## config.mk

```make
export PLATFORM = asap7
export DESIGN_NAME = random_cell_picker_flat
export DESIGN_NICKNAME = d
export VERILOG_FILES = /design/src/rtl/random_cell_picker_pkg.sv /design/src/rtl/random_cell_picker_if.sv /design/src/rtl/random_cell_picker_lfsr16.sv /design/src/rtl/random_cell_picker.sv /design/src/flat_wrapper.sv
export SDC_FILE = /design/constraint.sdc
export NUM_CORES = 1
export LEC_CHECK = 0
export BUFFER_PORTS_ARGS = -buffer_cell BUFx2_ASAP7_75t_R
export CELL_PAD_IN_SITES_DETAIL_PLACEMENT = 1
export CELL_PAD_IN_SITES_GLOBAL_PLACEMENT = 1
export CORE_ASPECT_RATIO = 2
export CORE_MARGIN = 1
export CORE_UTILIZATION = 45
export CORNER = WC
export DETAILED_ROUTE_END_ITERATION = 16
export PLACE_DENSITY = 0.84
export SETUP_SLACK_MARGIN = 2.0
export SYNTH_ARGS = -nofsm -noshare
export SYNTH_HDL_FRONTEND = slang
export SYNTH_HIERARCHICAL = 1
export SYNTH_MINIMUM_KEEP_SIZE = 0
export SYNTH_SLANG_ARGS = --single-unit
```

## constraint.sdc

```tcl
# times in ps, capacitances in fF
create_clock -name clk -period 490 [get_ports clk]
set_input_delay 98 -clock clk [delete_from_list [all_inputs] [get_ports clk]]
set_output_delay 98 -clock clk [all_outputs]
set_load 2 [all_outputs]
```

## src/rtl/random_cell_picker_pkg.sv

```systemverilog
// Shared types and constants for the random free-cell picker.
package random_cell_pkg;
    typedef enum logic [1:0] {IDLE, SCAN, DONE} state_t;

    localparam logic [15:0] LFSR_MASK    = 16'hB400;
    localparam logic [15:0] DEFAULT_SEED = 16'hACE1;
endpackage

```

## src/rtl/random_cell_picker_if.sv

```systemverilog
// Request/result bundle between the board logic (master) and the picker (slave).
interface random_cell_picker_if #(
    parameter int ROWS   = 4,
    parameter int COLS   = 4,
    parameter int LFSR_W = 16
);
    localparam int N  = ROWS * COLS;
    localparam int CW = (COLS > 1) ? $clog2(COLS) : 1;
    localparam int RW = (ROWS > 1) ? $clog2(ROWS) : 1;

    // Handshake: req is taken only while the picker is idle (busy=0, done=0);
    // it is never queued. done is a one-cycle strobe, and found/rx/ry are valid
    // from that strobe until the next one.
    logic [N-1:0]      occupied;
    logic              req;
    logic              mode_seq;
    logic              seed_we;
    logic [LFSR_W-1:0] seed;
    logic              busy;
    logic              done;
    logic              found;
    logic [CW-1:0]     rx;
    logic [RW-1:0]     ry;

    modport master (output occupied, req, mode_seq, seed_we, seed,
                    input  busy, done, found, rx, ry);
    modport slave  (input  occupied, req, mode_seq, seed_we, seed,
                    output busy, done, found, rx, ry);
endinterface

```

## src/rtl/random_cell_picker_lfsr16.sv

```systemverilog
// 16-bit Galois LFSR, free-running, with a synchronous load that never loads zero.
module lfsr16
    import random_cell_pkg::*;
#(
    parameter logic [15:0] SEED = DEFAULT_SEED
) (
    input  logic        clk,
    input  logic        reset,
    input  logic        load,
    input  logic [15:0] load_val,
    output logic [15:0] value
);
    always_ff @(posedge clk or posedge reset) begin
        if (reset) begin
            value <= SEED;
        end else if (load) begin
            // An all-zero state would lock the LFSR, so fall back to the seed.
            value <= (load_val == 16'h0) ? SEED : load_val;
        end else begin
            value <= (value >> 1) ^ (value[0] ? LFSR_MASK : 16'h0);
        end
    end
endmodule

```

## src/rtl/random_cell_picker.sv

```systemverilog
// Picks a pseudo-random (or first-fit) free cell from a snapshot of the board occupancy map.
module random_cell_picker
    import random_cell_pkg::*;
#(
    parameter int          ROWS   = 4,
    parameter int          COLS   = 4,
    parameter int          LFSR_W = 16,
    parameter logic [15:0] SEED   = DEFAULT_SEED
) (
    input  logic                 clk,
    input  logic                 reset,
    random_cell_picker_if.slave  bus,
    output state_t               dbg_state
);
    localparam int unsigned N  = ROWS * COLS;
    localparam int unsigned CW = (COLS > 1) ? $clog2(COLS) : 1;
    localparam int unsigned RW = (ROWS > 1) ? $clog2(ROWS) : 1;
    localparam int unsigned IW = (N > 1) ? $clog2(N) : 1;

    state_t            state, state_nx;
    logic [LFSR_W-1:0] lfsr;
    logic [N-1:0]      snap;
    logic [IW-1:0]     idx, cnt, start_idx;
    logic              found_r;
    logic [CW-1:0]     rx_r;
    logic [RW-1:0]     ry_r;
    logic              hit, last;

    lfsr16 #(.SEED(SEED)) u_lfsr (
        .clk      (clk),
        .reset    (reset),
        .load     (bus.seed_we),
        .load_val (bus.seed[15:0]),
        .value    (lfsr)
    );

    assign start_idx = bus.mode_seq ? '0 : IW'(lfsr % N);
    assign hit       = ~snap[idx];
    assign last      = (cnt == IW'(N - 1));

    always_comb begin
        state_nx = state;
        case (state)
            IDLE:    if (bus.req) state_nx = SCAN;
            SCAN:    if (hit || last) state_nx = DONE;
            DONE:    state_nx = IDLE;
            default: state_nx = IDLE;
        endcase
    end

    always_ff @(posedge clk or posedge reset) begin
        if (reset) begin
            state   <= IDLE;
            snap    <= '0;
            idx     <= '0;
            cnt     <= '0;
            found_r <= 1'b0;
            rx_r    <= '0;
            ry_r    <= '0;
        end else begin
            state <= state_nx;
            case (state)
                IDLE: begin
                    if (bus.req) begin
                        snap <= bus.occupied;
                        idx  <= start_idx;
                        cnt  <= '0;
                    end
                end
                SCAN: begin
                    if (hit) begin
                        // Constant divisor: a bit slice when COLS is a power of two.
                        found_r <= 1'b1;
                        rx_r    <= CW'(idx % COLS);
                        ry_r    <= RW'(idx / COLS);
                    end else if (last) begin
                        found_r <= 1'b0;
                        rx_r    <= '0;
                        ry_r    <= '0;
                    end else begin
                        idx <= (idx == IW'(N - 1)) ? '0 : idx + IW'(1);
                        cnt <= cnt + IW'(1);
                    end
                end
                default: ;
            endcase
        end
    end

    assign bus.busy  = (state == SCAN);
    assign bus.done  = (state == DONE);
    assign bus.found = found_r;
    assign bus.rx    = rx_r;
    assign bus.ry    = ry_r;
    assign dbg_state = state;
endmodule
```

## src/flat_wrapper.sv

```systemverilog
// flat-port wrapper written by rule: the top's interface ports become plain ports
module random_cell_picker_flat import random_cell_pkg::*;
#(
    parameter int          ROWS   = 4,
    parameter int          COLS   = 4,
    parameter int          LFSR_W = 16,
    parameter logic [15:0] SEED   = DEFAULT_SEED
)
  (clk, reset, dbg_state, bus_occupied, bus_req, bus_mode_seq, bus_seed_we, bus_seed, bus_busy, bus_done, bus_found, bus_rx, bus_ry);
  random_cell_picker_if #(.ROWS(ROWS), .COLS(COLS), .LFSR_W(LFSR_W)) bus_i ();
  input  logic clk;
  input  logic reset;
  output state_t dbg_state;
  input wire logic [$bits(bus_i.occupied)-1:0] bus_occupied;
  input wire logic [$bits(bus_i.req)-1:0] bus_req;
  input wire logic [$bits(bus_i.mode_seq)-1:0] bus_mode_seq;
  input wire logic [$bits(bus_i.seed_we)-1:0] bus_seed_we;
  input wire logic [$bits(bus_i.seed)-1:0] bus_seed;
  output wire logic [$bits(bus_i.busy)-1:0] bus_busy;
  output wire logic [$bits(bus_i.done)-1:0] bus_done;
  output wire logic [$bits(bus_i.found)-1:0] bus_found;
  output wire logic [$bits(bus_i.rx)-1:0] bus_rx;
  output wire logic [$bits(bus_i.ry)-1:0] bus_ry;
  assign bus_i.occupied = bus_occupied;
  assign bus_i.req = bus_req;
  assign bus_i.mode_seq = bus_mode_seq;
  assign bus_i.seed_we = bus_seed_we;
  assign bus_i.seed = bus_seed;
  assign bus_busy = bus_i.busy;
  assign bus_done = bus_i.done;
  assign bus_found = bus_i.found;
  assign bus_rx = bus_i.rx;
  assign bus_ry = bus_i.ry;
  random_cell_picker #(.ROWS(ROWS), .COLS(COLS), .LFSR_W(LFSR_W), .SEED(SEED)) u_core (.clk(clk), .reset(reset), .bus(bus_i), .dbg_state(dbg_state));
endmodule
```

==> impl_metrics.env, run 1 <==
export IMPL_outcome="finished clean"
export IMPL_wirelength_um=730
export IMPL_synth_warnings=34
export IMPL_clock_tree_buffer_depth=2
export IMPL_io_pins=46
export IMPL_ant_nets=0
export IMPL_final_area_um2=43.1
export IMPL_wire_per_inst_um=1.73
export IMPL_htree_levels=2
export IMPL_core_area_um2=74.8
export IMPL_num_vias=2398
export IMPL_fmax_ghz=2.14
export IMPL_clk_insertion_delay_late_ps=83
export IMPL_leakagePower_nw=358
export IMPL_r2r_end="u_core/idx[1]"
export IMPL_hold_depth=2
export IMPL_fin_crit_sh_pct=95.2
export IMPL_power_mw=0.397
export IMPL_ir_worst_vdd_mv=1.78
export IMPL_required_ps=546
export IMPL_grt_overflow=0
export IMPL_cts_buffers=5
export IMPL_path_max_fanout=7
export IMPL_synth_cell_area_um2=34.9
export IMPL_postCtsHoldBufs=0
export IMPL_whs_ps=41.3
export IMPL_m3WireLength_um=441
export IMPL_dr_wl_m4_um=35
export IMPL_r2r_slack_ps=23
export IMPL_layout_commonest_cell="BUFx2"
export IMPL_initial_utilization_pct=46.7
export IMPL_cpLargestDelayFamily="compound AO/OA/AOI/OAI gates"
export IMPL_finalHoldViolCount=0
export IMPL_cts_setup_buffers=0
export IMPL_r2r_cells=7
export IMPL_place_gp_congestion=0.546
export IMPL_cts_tree="built"
export IMPL_areaGrowthSynthToFinish_pct=23.5
export IMPL_layout_common_cells="53 x BUFx2, 47 x DFFASRHQNx1, 47 x TIEHIx1"
export IMPL_die_h_um=14.5
export IMPL_tightest_slew_ps=209
export IMPL_maxSlewViolCount=0
export IMPL_criticalPathCategory="reg -> reg"
export IMPL_slew_limit_headroom_pct=34.6
export IMPL_dr_pass1_iters=2
export IMPL_crit_chain="INVx1 > OA211x2 > OR3x1 > AO21x1 > AND4x2 > NOR2x2 > OA21x2"
export IMPL_port_buffers=45
export IMPL_final_nets=369
export IMPL_rsz0062_at_grt="no"
export IMPL_cp_end_kind="register"
export IMPL_dieWidth_um=8.23
export IMPL_power_density_nw_per_um2=9200
export IMPL_cts_resized=0
export IMPL_grt_max_degree=32
export IMPL_hold_path_class="in -> reg"
export IMPL_vias_per_cell=5.67
export IMPL_wl_m2_um=218
export IMPL_grt_use_total_pct=8.10
export IMPL_drc=0
export IMPL_cts_sinks=47
export IMPL_clk_pin_slew_ps=38
export IMPL_finish_utilization_pct=57.6
export IMPL_dieArea_um2=119
export IMPL_hp_start="bus_seed[8]"
export IMPL_r2r_start="u_core/idx[2]"
export IMPL_drt_iter0_drc=46
export IMPL_grt_pass1_wl_um=1180
export IMPL_cts_root_buffer="BUFx4"
export IMPL_startpoint_type="register"
export IMPL_grt_pass1_vias=2526
export IMPL_critPathSlowestCell="DFFASRHQNx1"
export IMPL_layout_drive_gt1_share_pct=36.3
export IMPL_avgSynthCellArea_um2=0.145
export IMPL_cap_violations=0
export IMPL_synthCells=241
export IMPL_cp_arrival_ps=522
export IMPL_cp_slowest_stage_delay_ps=112
export IMPL_fin_crit_ps=467
export IMPL_diodes=0
export IMPL_skew_ps=6.48
export IMPL_num_rows=45
export IMPL_finalSetupViolations=0
export IMPL_place_area_um2=42.3
export IMPL_cp_num_buf_inv=1
export IMPL_tns_ps=0
export IMPL_hpwl_um=595
export IMPL_min_to="u_core/u_lfsr/value[8]"
## flip-flops by register name, indices dropped and copies added, names as in the netlist
signal               count
u_core/bus.ry            2
u_core/u_lfsr/value     16
u_core/bus.rx            2
u_core/snap             16
u_core/bus.found         1
u_core/dbg_state         2
u_core/idx               4
u_core/cnt               4
## report_power, final
part / internal [mW] / total (mW) / switching [mW]
Clock: 0.0242 / 0.0504 / 0.0262
Sequential: 0.127 / 0.147 / 0.0200
Combinational: 0.0996 / 0.199 / 0.0992
Total: 0.251 / 0.397 / 0.145
## worst register-to-register path, stage by stage (launching register included)
cell and delay, ps:
DFFASRHQNx1 112, INVx1 41, OA211x2 66, OR3x1 48, AO21x1 47, AND4x2 50, NOR2x2 35, OA21x2 42
## cell type report
type                            count  area (µm²)
Tap cell                           90        2.62
Sequential cell                    47        17.8
Fill cell                         564        31.7
Multi-Input combinational cell    137        14.0
Tie cell                           47        2.06
Inverter                           41        1.81
Clock buffer                        8       0.860
Timing Repair Buffer               53        3.95
## routing by layer
layer  global-route usage (%)  vias up  part of all wire (%)
M7                          0        -                     0
M6                          0        0                     0
M5                       3.68        0                   4.7
M4                       2.38       32                   4.8
M3                       19.9       87                    60
M2                       12.8     1349                    30
M1                          -      930                     -
## worst max path at each step
stage,start,endpoint,slack (ps),depth (start not counted)
floorplan,u_core/idx[2],u_core/idx[0],38,8
global placement,u_core/idx[2],u_core/idx[2],34,7
detailed placement,u_core/idx[2],u_core/idx[2],26,7
CTS,u_core/idx[2],u_core/idx[1],24,7
global route,u_core/idx[1],u_core/idx[3],14,8
finish,u_core/idx[2],u_core/idx[1],23,7
## stage by stage
stage,worst slack [ps],std cells
after floorplan,37.5,286
after global placement,33.5,415
after detailed placement,26.1,415
after CTS,24.2,423
after global routing,14.2,423
final,23.4,423
Power figures use the tool's default switching activity.
==> run 2, diff against run 1 <==
CORE_UTILIZATION = 40   (was 45)
PLACE_DENSITY = 0.76   (was 0.84)
TNS_END_PERCENT = 5   (was unset)
==> run 2 against run 1 <==
Routed wire length increased by 4.7%; hold slack improved by 1.2 ps; first-iteration DRC count decreased by 37%; critical path depth unchanged; combinational power about the same; setup slack got worse by 1.4 ps; utilization decreased by 6.9 points; critical path type unchanged; die area increased by 10%; non-clock buffer count decreased by 1; largest cell class unchanged; highest routed layer unchanged.
==> impl_metrics.env, run 2 (synthesized netlist as in run 1, its figures left out) <==
export IMPL_skew_ps=5.55
export IMPL_n_fill_cell=603
export IMPL_fmax_ghz=2.14
export IMPL_final_area_um2=43.0
export IMPL_cts_resized=0
export IMPL_required_ps=545
export IMPL_wire_per_inst_um=1.79
export IMPL_r2r_start="u_core/idx[2]"
export IMPL_num_rows=48
export IMPL_whs_ps=42.6
export IMPL_die_h_um=15.2
export IMPL_layout_common_cells="51 x BUFx2, 47 x DFFASRHQNx1, 47 x TIEHIx1"
export IMPL_pre_cts_ws_ps=31.9
export IMPL_fin_crit_ps=468
export IMPL_num_vias=2424
export IMPL_finalSetupViolations=0
export IMPL_cts_sinks=47
export IMPL_vias_per_cell=5.69
export IMPL_layout_drive_gt1_share_pct=35.8
export IMPL_fin_cells=426
export IMPL_dr_pass1_iters=2
export IMPL_initial_utilization_pct=41.2
export IMPL_drt_iter0_drc=29
export IMPL_cap_violations=0
export IMPL_tightest_slew_ps=239
export IMPL_cts_tree="built"
export IMPL_startpoint_type="register"
export IMPL_worst_slack_ps=22.0
export IMPL_path_max_fanout=7
export IMPL_drc=0
export IMPL_layout_commonest_cell="BUFx2"
export IMPL_maxSlewViolCount=0
export IMPL_slew_limit_headroom_pct=25.4
export IMPL_port_buffers=45
export IMPL_io_pins=46
export IMPL_hp_start="bus_seed[9]"
export IMPL_dr_wl_m4_um=30
export IMPL_diodes=0
export IMPL_postCtsHoldBufs=0
export IMPL_wl_m2_um=219
export IMPL_grt_max_degree=32
export IMPL_areaGrowthSynthToFinish_pct=23.2
export IMPL_rsz0062_at_grt="no"
export IMPL_outcome="finished clean"
export IMPL_criticalPathCategory="reg -> reg"
export IMPL_grt_pass1_wl_um=1230
export IMPL_clk_insertion_delay_late_ps=83
export IMPL_cp_end_kind="register"
export IMPL_place_gp_congestion=0.537
export IMPL_leakagePower_nw=353
export IMPL_grt_overflow=0
export IMPL_finalHoldViolCount=0
export IMPL_fin_crit_sh_pct=95.5
export IMPL_dieArea_um2=131
export IMPL_final_nets=368
export IMPL_hpwl_um=616
export IMPL_grt_use_total_pct=7.60
export IMPL_place_area_um2=42.4
export IMPL_cts_buffers=5
export IMPL_core_area_um2=84.7
export IMPL_cp_arrival_ps=523
export IMPL_dieWidth_um=8.61
export IMPL_hold_path_class="in -> reg"
export IMPL_cts_root_buffer="BUFx4"
export IMPL_grt_pass1_vias=2536
export IMPL_cts_setup_buffers=0
export IMPL_clk_pin_slew_ps=37
export IMPL_htree_levels=2
export IMPL_clock_tree_buffer_depth=2
export IMPL_wirelength_um=764
export IMPL_power_density_nw_per_um2=9020
export IMPL_reg_top3="u_core/snap: 16 flops, u_core/u_lfsr/value: 16 flops"
export IMPL_tns_ps=0
export IMPL_worstSetupStartpoint="u_core/idx[2]"
export IMPL_m3WireLength_um=472
export IMPL_ir_worst_vdd_mv=1.86
export IMPL_dp_cells=420
export IMPL_ant_nets=0
-- run 2: cell type report --
type / count / area [µm²] / share of cell area [%]
clock buffers: 6 / 0.583 / 1.36
inverters: 41 / 1.81 / 4.20
multi-input cells: 137 / 14.0 / 32.6
flip-flops and latches: 47 / 17.8 / 41.4
well taps: 96 / 2.80 / 6.51
tie cells: 47 / 2.06 / 4.78
repair buffers: 52 / 3.94 / 9.16
-- run 2: power by group --
part           internal [mW]  total (mW)  switching (mW)
sequential             0.127       0.148          0.0209
combinational         0.0996       0.198          0.0978
clock                 0.0161      0.0421          0.0260
-- run 2: worst paths after layout --
| check | to | slack [ps] | cells after the start |
|---|---|---|---|
| min reg2reg | u_core/bus.rx[0] | 101 | 2 |
| min | u_core/u_lfsr/value[9] | 43 | 2 |
| max in group asynchronous | u_core/u_lfsr/value[5] | 307 | 2 |
| min in group asynchronous | u_core/bus.ry[1] | 62 | 2 |
| max reg2reg | u_core/idx[1] | 22 | 7 |
| max | u_core/idx[1] | 22 | 7 |
-- run 2: routing by layer --
metal,vias up,global-route usage [%],share of wire (%)
M3,95,19.2,62
M4,39,1.94,3.9
M7,-,0,0
M2,1364,11.8,29
M1,926,-,-
M6,0,0,0
M5,0,3.43,5.4
-- run 2: worst max-delay path, stage by stage, from the launching register on --
cell and delay, ps:
DFFASRHQNx1 114, INVx1 41, OA211x2 66, OR3x1 47, AO21x1 44, AND4x2 49
NOR2x2 33, OA21x2 44
-- run 2: stage by stage --
| stage | utilization, % | power, mW |
|---|---|---|
| 2_1_floorplan | - | 0.321 |
| 6_report | 50.8 | 0.388 |
| 4_1_cts | 50.8 | 0.390 |
| 3_3_place_gp | 50.1 | 0.346 |
| 3_5_place_dp | 50.1 | 0.349 |
| 5_1_grt | 50.8 | 0.404 |
==> run 3, diff against run 2 <==
clock period = 440 ps   (was 490 ps; I/O delays follow)
==> run 3 against run 2 <==
The flow now finishes with violations (setup timing); sequential cell count is the same; fmax increased by 2.5%; hold slack got worse by 12 ps; routed wire length grew 2.4%; sequential share of layout area fell by 1.3 points; critical path depth is 1 higher; register-to-register slack worse by 39 ps; global-route usage is 0.17 points higher; final cell count is 3.5% higher; via count grew 2.7%; critical path type unchanged; critical endpoint is now u_core/idx[2]; largest cell class unchanged.
==> impl_metrics.env, run 3 (synthesized netlist as in run 1, its figures left out) <==
export IMPL_grt_max_degree=32
export IMPL_dieWidth_um=8.61
export IMPL_core_area_um2=84.7
export IMPL_wl_m2_um=221
export IMPL_reg_top3="u_core/snap: 16 flops, u_core/u_lfsr/value: 16 flops"
export IMPL_hold_path_class="in -> reg"
export IMPL_port_buffers=45
export IMPL_maxSlewViolCount=0
export IMPL_clk_pin_slew_ps=40
export IMPL_final_nets=381
export IMPL_drc=0
export IMPL_initial_utilization_pct=41.2
export IMPL_dr_wl_m4_um=33
export IMPL_cts_sinks=47
export IMPL_path_max_fanout=17
export IMPL_num_rows=48
export IMPL_hpwl_um=627
export IMPL_leakagePower_nw=377
export IMPL_postCtsHoldBufs=0
export IMPL_wire_per_inst_um=1.77
export IMPL_layout_commonest_cell="BUFx2"
export IMPL_layout_common_cells="61 x BUFx2, 47 x DFFASRHQNx1, 47 x TIEHIx1"
export IMPL_pre_cts_ws_ps=-16.9
export IMPL_areaGrowthSynthToFinish_pct=27.3
export IMPL_power_density_nw_per_um2=10500
export IMPL_diodes=0
export IMPL_whs_ps=30.8
export IMPL_grt_overflow=0
export IMPL_required_ps=496
export IMPL_dr_pass1_iters=2
export IMPL_cts_tree="built"
export IMPL_io_pins=46
export IMPL_m3WireLength_um=487
export IMPL_cp_arrival_ps=512
export IMPL_startpoint_type="register"
export IMPL_finalHoldViolCount=0
export IMPL_num_vias=2490
export IMPL_tightest_slew_ps=214
export IMPL_worst_slack_ps=-16.6
export IMPL_outcome="complete, but fails checks"
export IMPL_fin_crit_ps=457
export IMPL_cts_buffers=5
export IMPL_cp_end_kind="register"
export IMPL_violations="setup timing"
export IMPL_ant_nets=0
export IMPL_clock_tree_buffer_depth=2
export IMPL_ir_worst_vdd_mv=2.04
export IMPL_layout_drive_gt1_share_pct=39.4
export IMPL_die_h_um=15.2
export IMPL_n_fill_cell=617
export IMPL_finalSetupViolations=8
export IMPL_clk_insertion_delay_late_ps=84
export IMPL_multiInputGateArea_um2=14.0
export IMPL_finish_utilization_pct=52.5
export IMPL_grt_pass1_vias=2599
export IMPL_wirelength_um=782
export IMPL_register_area_um2=17.8
export IMPL_dieArea_um2=131
export IMPL_grt_use_total_pct=7.78
export IMPL_fmax_ghz=2.19
export IMPL_criticalPathCategory="reg -> reg"
export IMPL_cap_violations=0
export IMPL_routed_top_layer="M5"
export IMPL_tns_ps=-85.8
export IMPL_rsz0062_at_grt="yes"
export IMPL_htree_levels=2
export IMPL_vias_per_cell=5.65
export IMPL_place_gp_congestion=0.562
export IMPL_cts_root_buffer="BUFx4"
export IMPL_grt_pass1_wl_um=1250
export IMPL_skew_ps=6.36
export IMPL_fin_crit_sh_pct=104
export IMPL_slew_limit_headroom_pct=33.1
export IMPL_drt_iter0_drc=51
==> run 3: cell count changes in the layout (fill, tap and decap cells not counted) <==
cell / before / now
BUFx2: 51 / 61
INVx1: 40 / 37
INVx2: 1 / 4
BUFx10: 0 / 1
BUFx3: 0 / 1
BUFx5: 0 / 1
BUFx8: 0 / 1
INVx3: 0 / 1
==> run 3: path summary, 6_finish.rpt <==
check                           slack, ps                     end        startpoint  depth (start not counted)
min in group asynchronous              50  u_core/u_lfsr/value[3]             reset                          2
worst max-delay path                  -17           u_core/idx[2]     u_core/idx[1]                          8
worst min register to register        101        u_core/bus.rx[0]  u_core/bus.rx[0]                          2
max in group asynchronous             266  u_core/u_lfsr/value[9]             reset                          3
worst min-delay path                   31  u_core/u_lfsr/value[1]       bus_seed[1]                          2
worst max register to register        -17           u_core/idx[2]     u_core/idx[1]                          8
==> run 3: worst max-delay path, cell delays in order (launching register included) <==
cell and delay (ps):
DFFASRHQNx1 94, BUFx6f 44, NAND2x1 17, OA211x2 57, OR3x1 46, AO21x1 45, AND4x2 48, OA211x2 56
AOI21x1 21
==> run 3: power by group <==
part	switching (mW)	internal [mW]	total [mW]
Sequential	0.0226	0.141	0.164
Clock	0.0317	0.0303	0.0620
Combinational	0.116	0.125	0.241
Total	0.170	0.296	0.467
==> run 3: area by class of cell <==
| type | instances | area share, % |
|---|---|---|
| multi-input cells | 137 | 31.5 |
| repair buffers | 65 | 11.1 |
| well taps | 96 | 6.30 |
| inverters | 41 | 4.17 |
| tie cells | 47 | 4.63 |
| clock inverters | 1 | 0.164 |
| flip-flops and latches | 47 | 40.1 |
| clock buffers | 7 | 2.00 |
==> run 3: metrics by stage <==
step                      cell area (µm²)  cells  total power, mW
after global routing                 44.4    441            0.484
after CTS                            44.3    440            0.465
after global placement               43.0    428            0.394
final                                44.4    441            0.467
after detailed placement             43.0    428            0.398
after floorplan                      36.9    286            0.359
==> run 3: what timing repair did <==
item                       4_1_cts  5_1_grt
setup endpoints to repair       13       14
setup buffers                    4        1
resized for setup                3        3
pin swaps                       10        3
==> run 3: layer usage <==
metal  GRT usage (%)  up-vias
M1                 -      954
M2              11.5     1426
M3              20.0       80
M4              2.13       30
M5              3.56        0
M6                 0        0
M7                 0        -
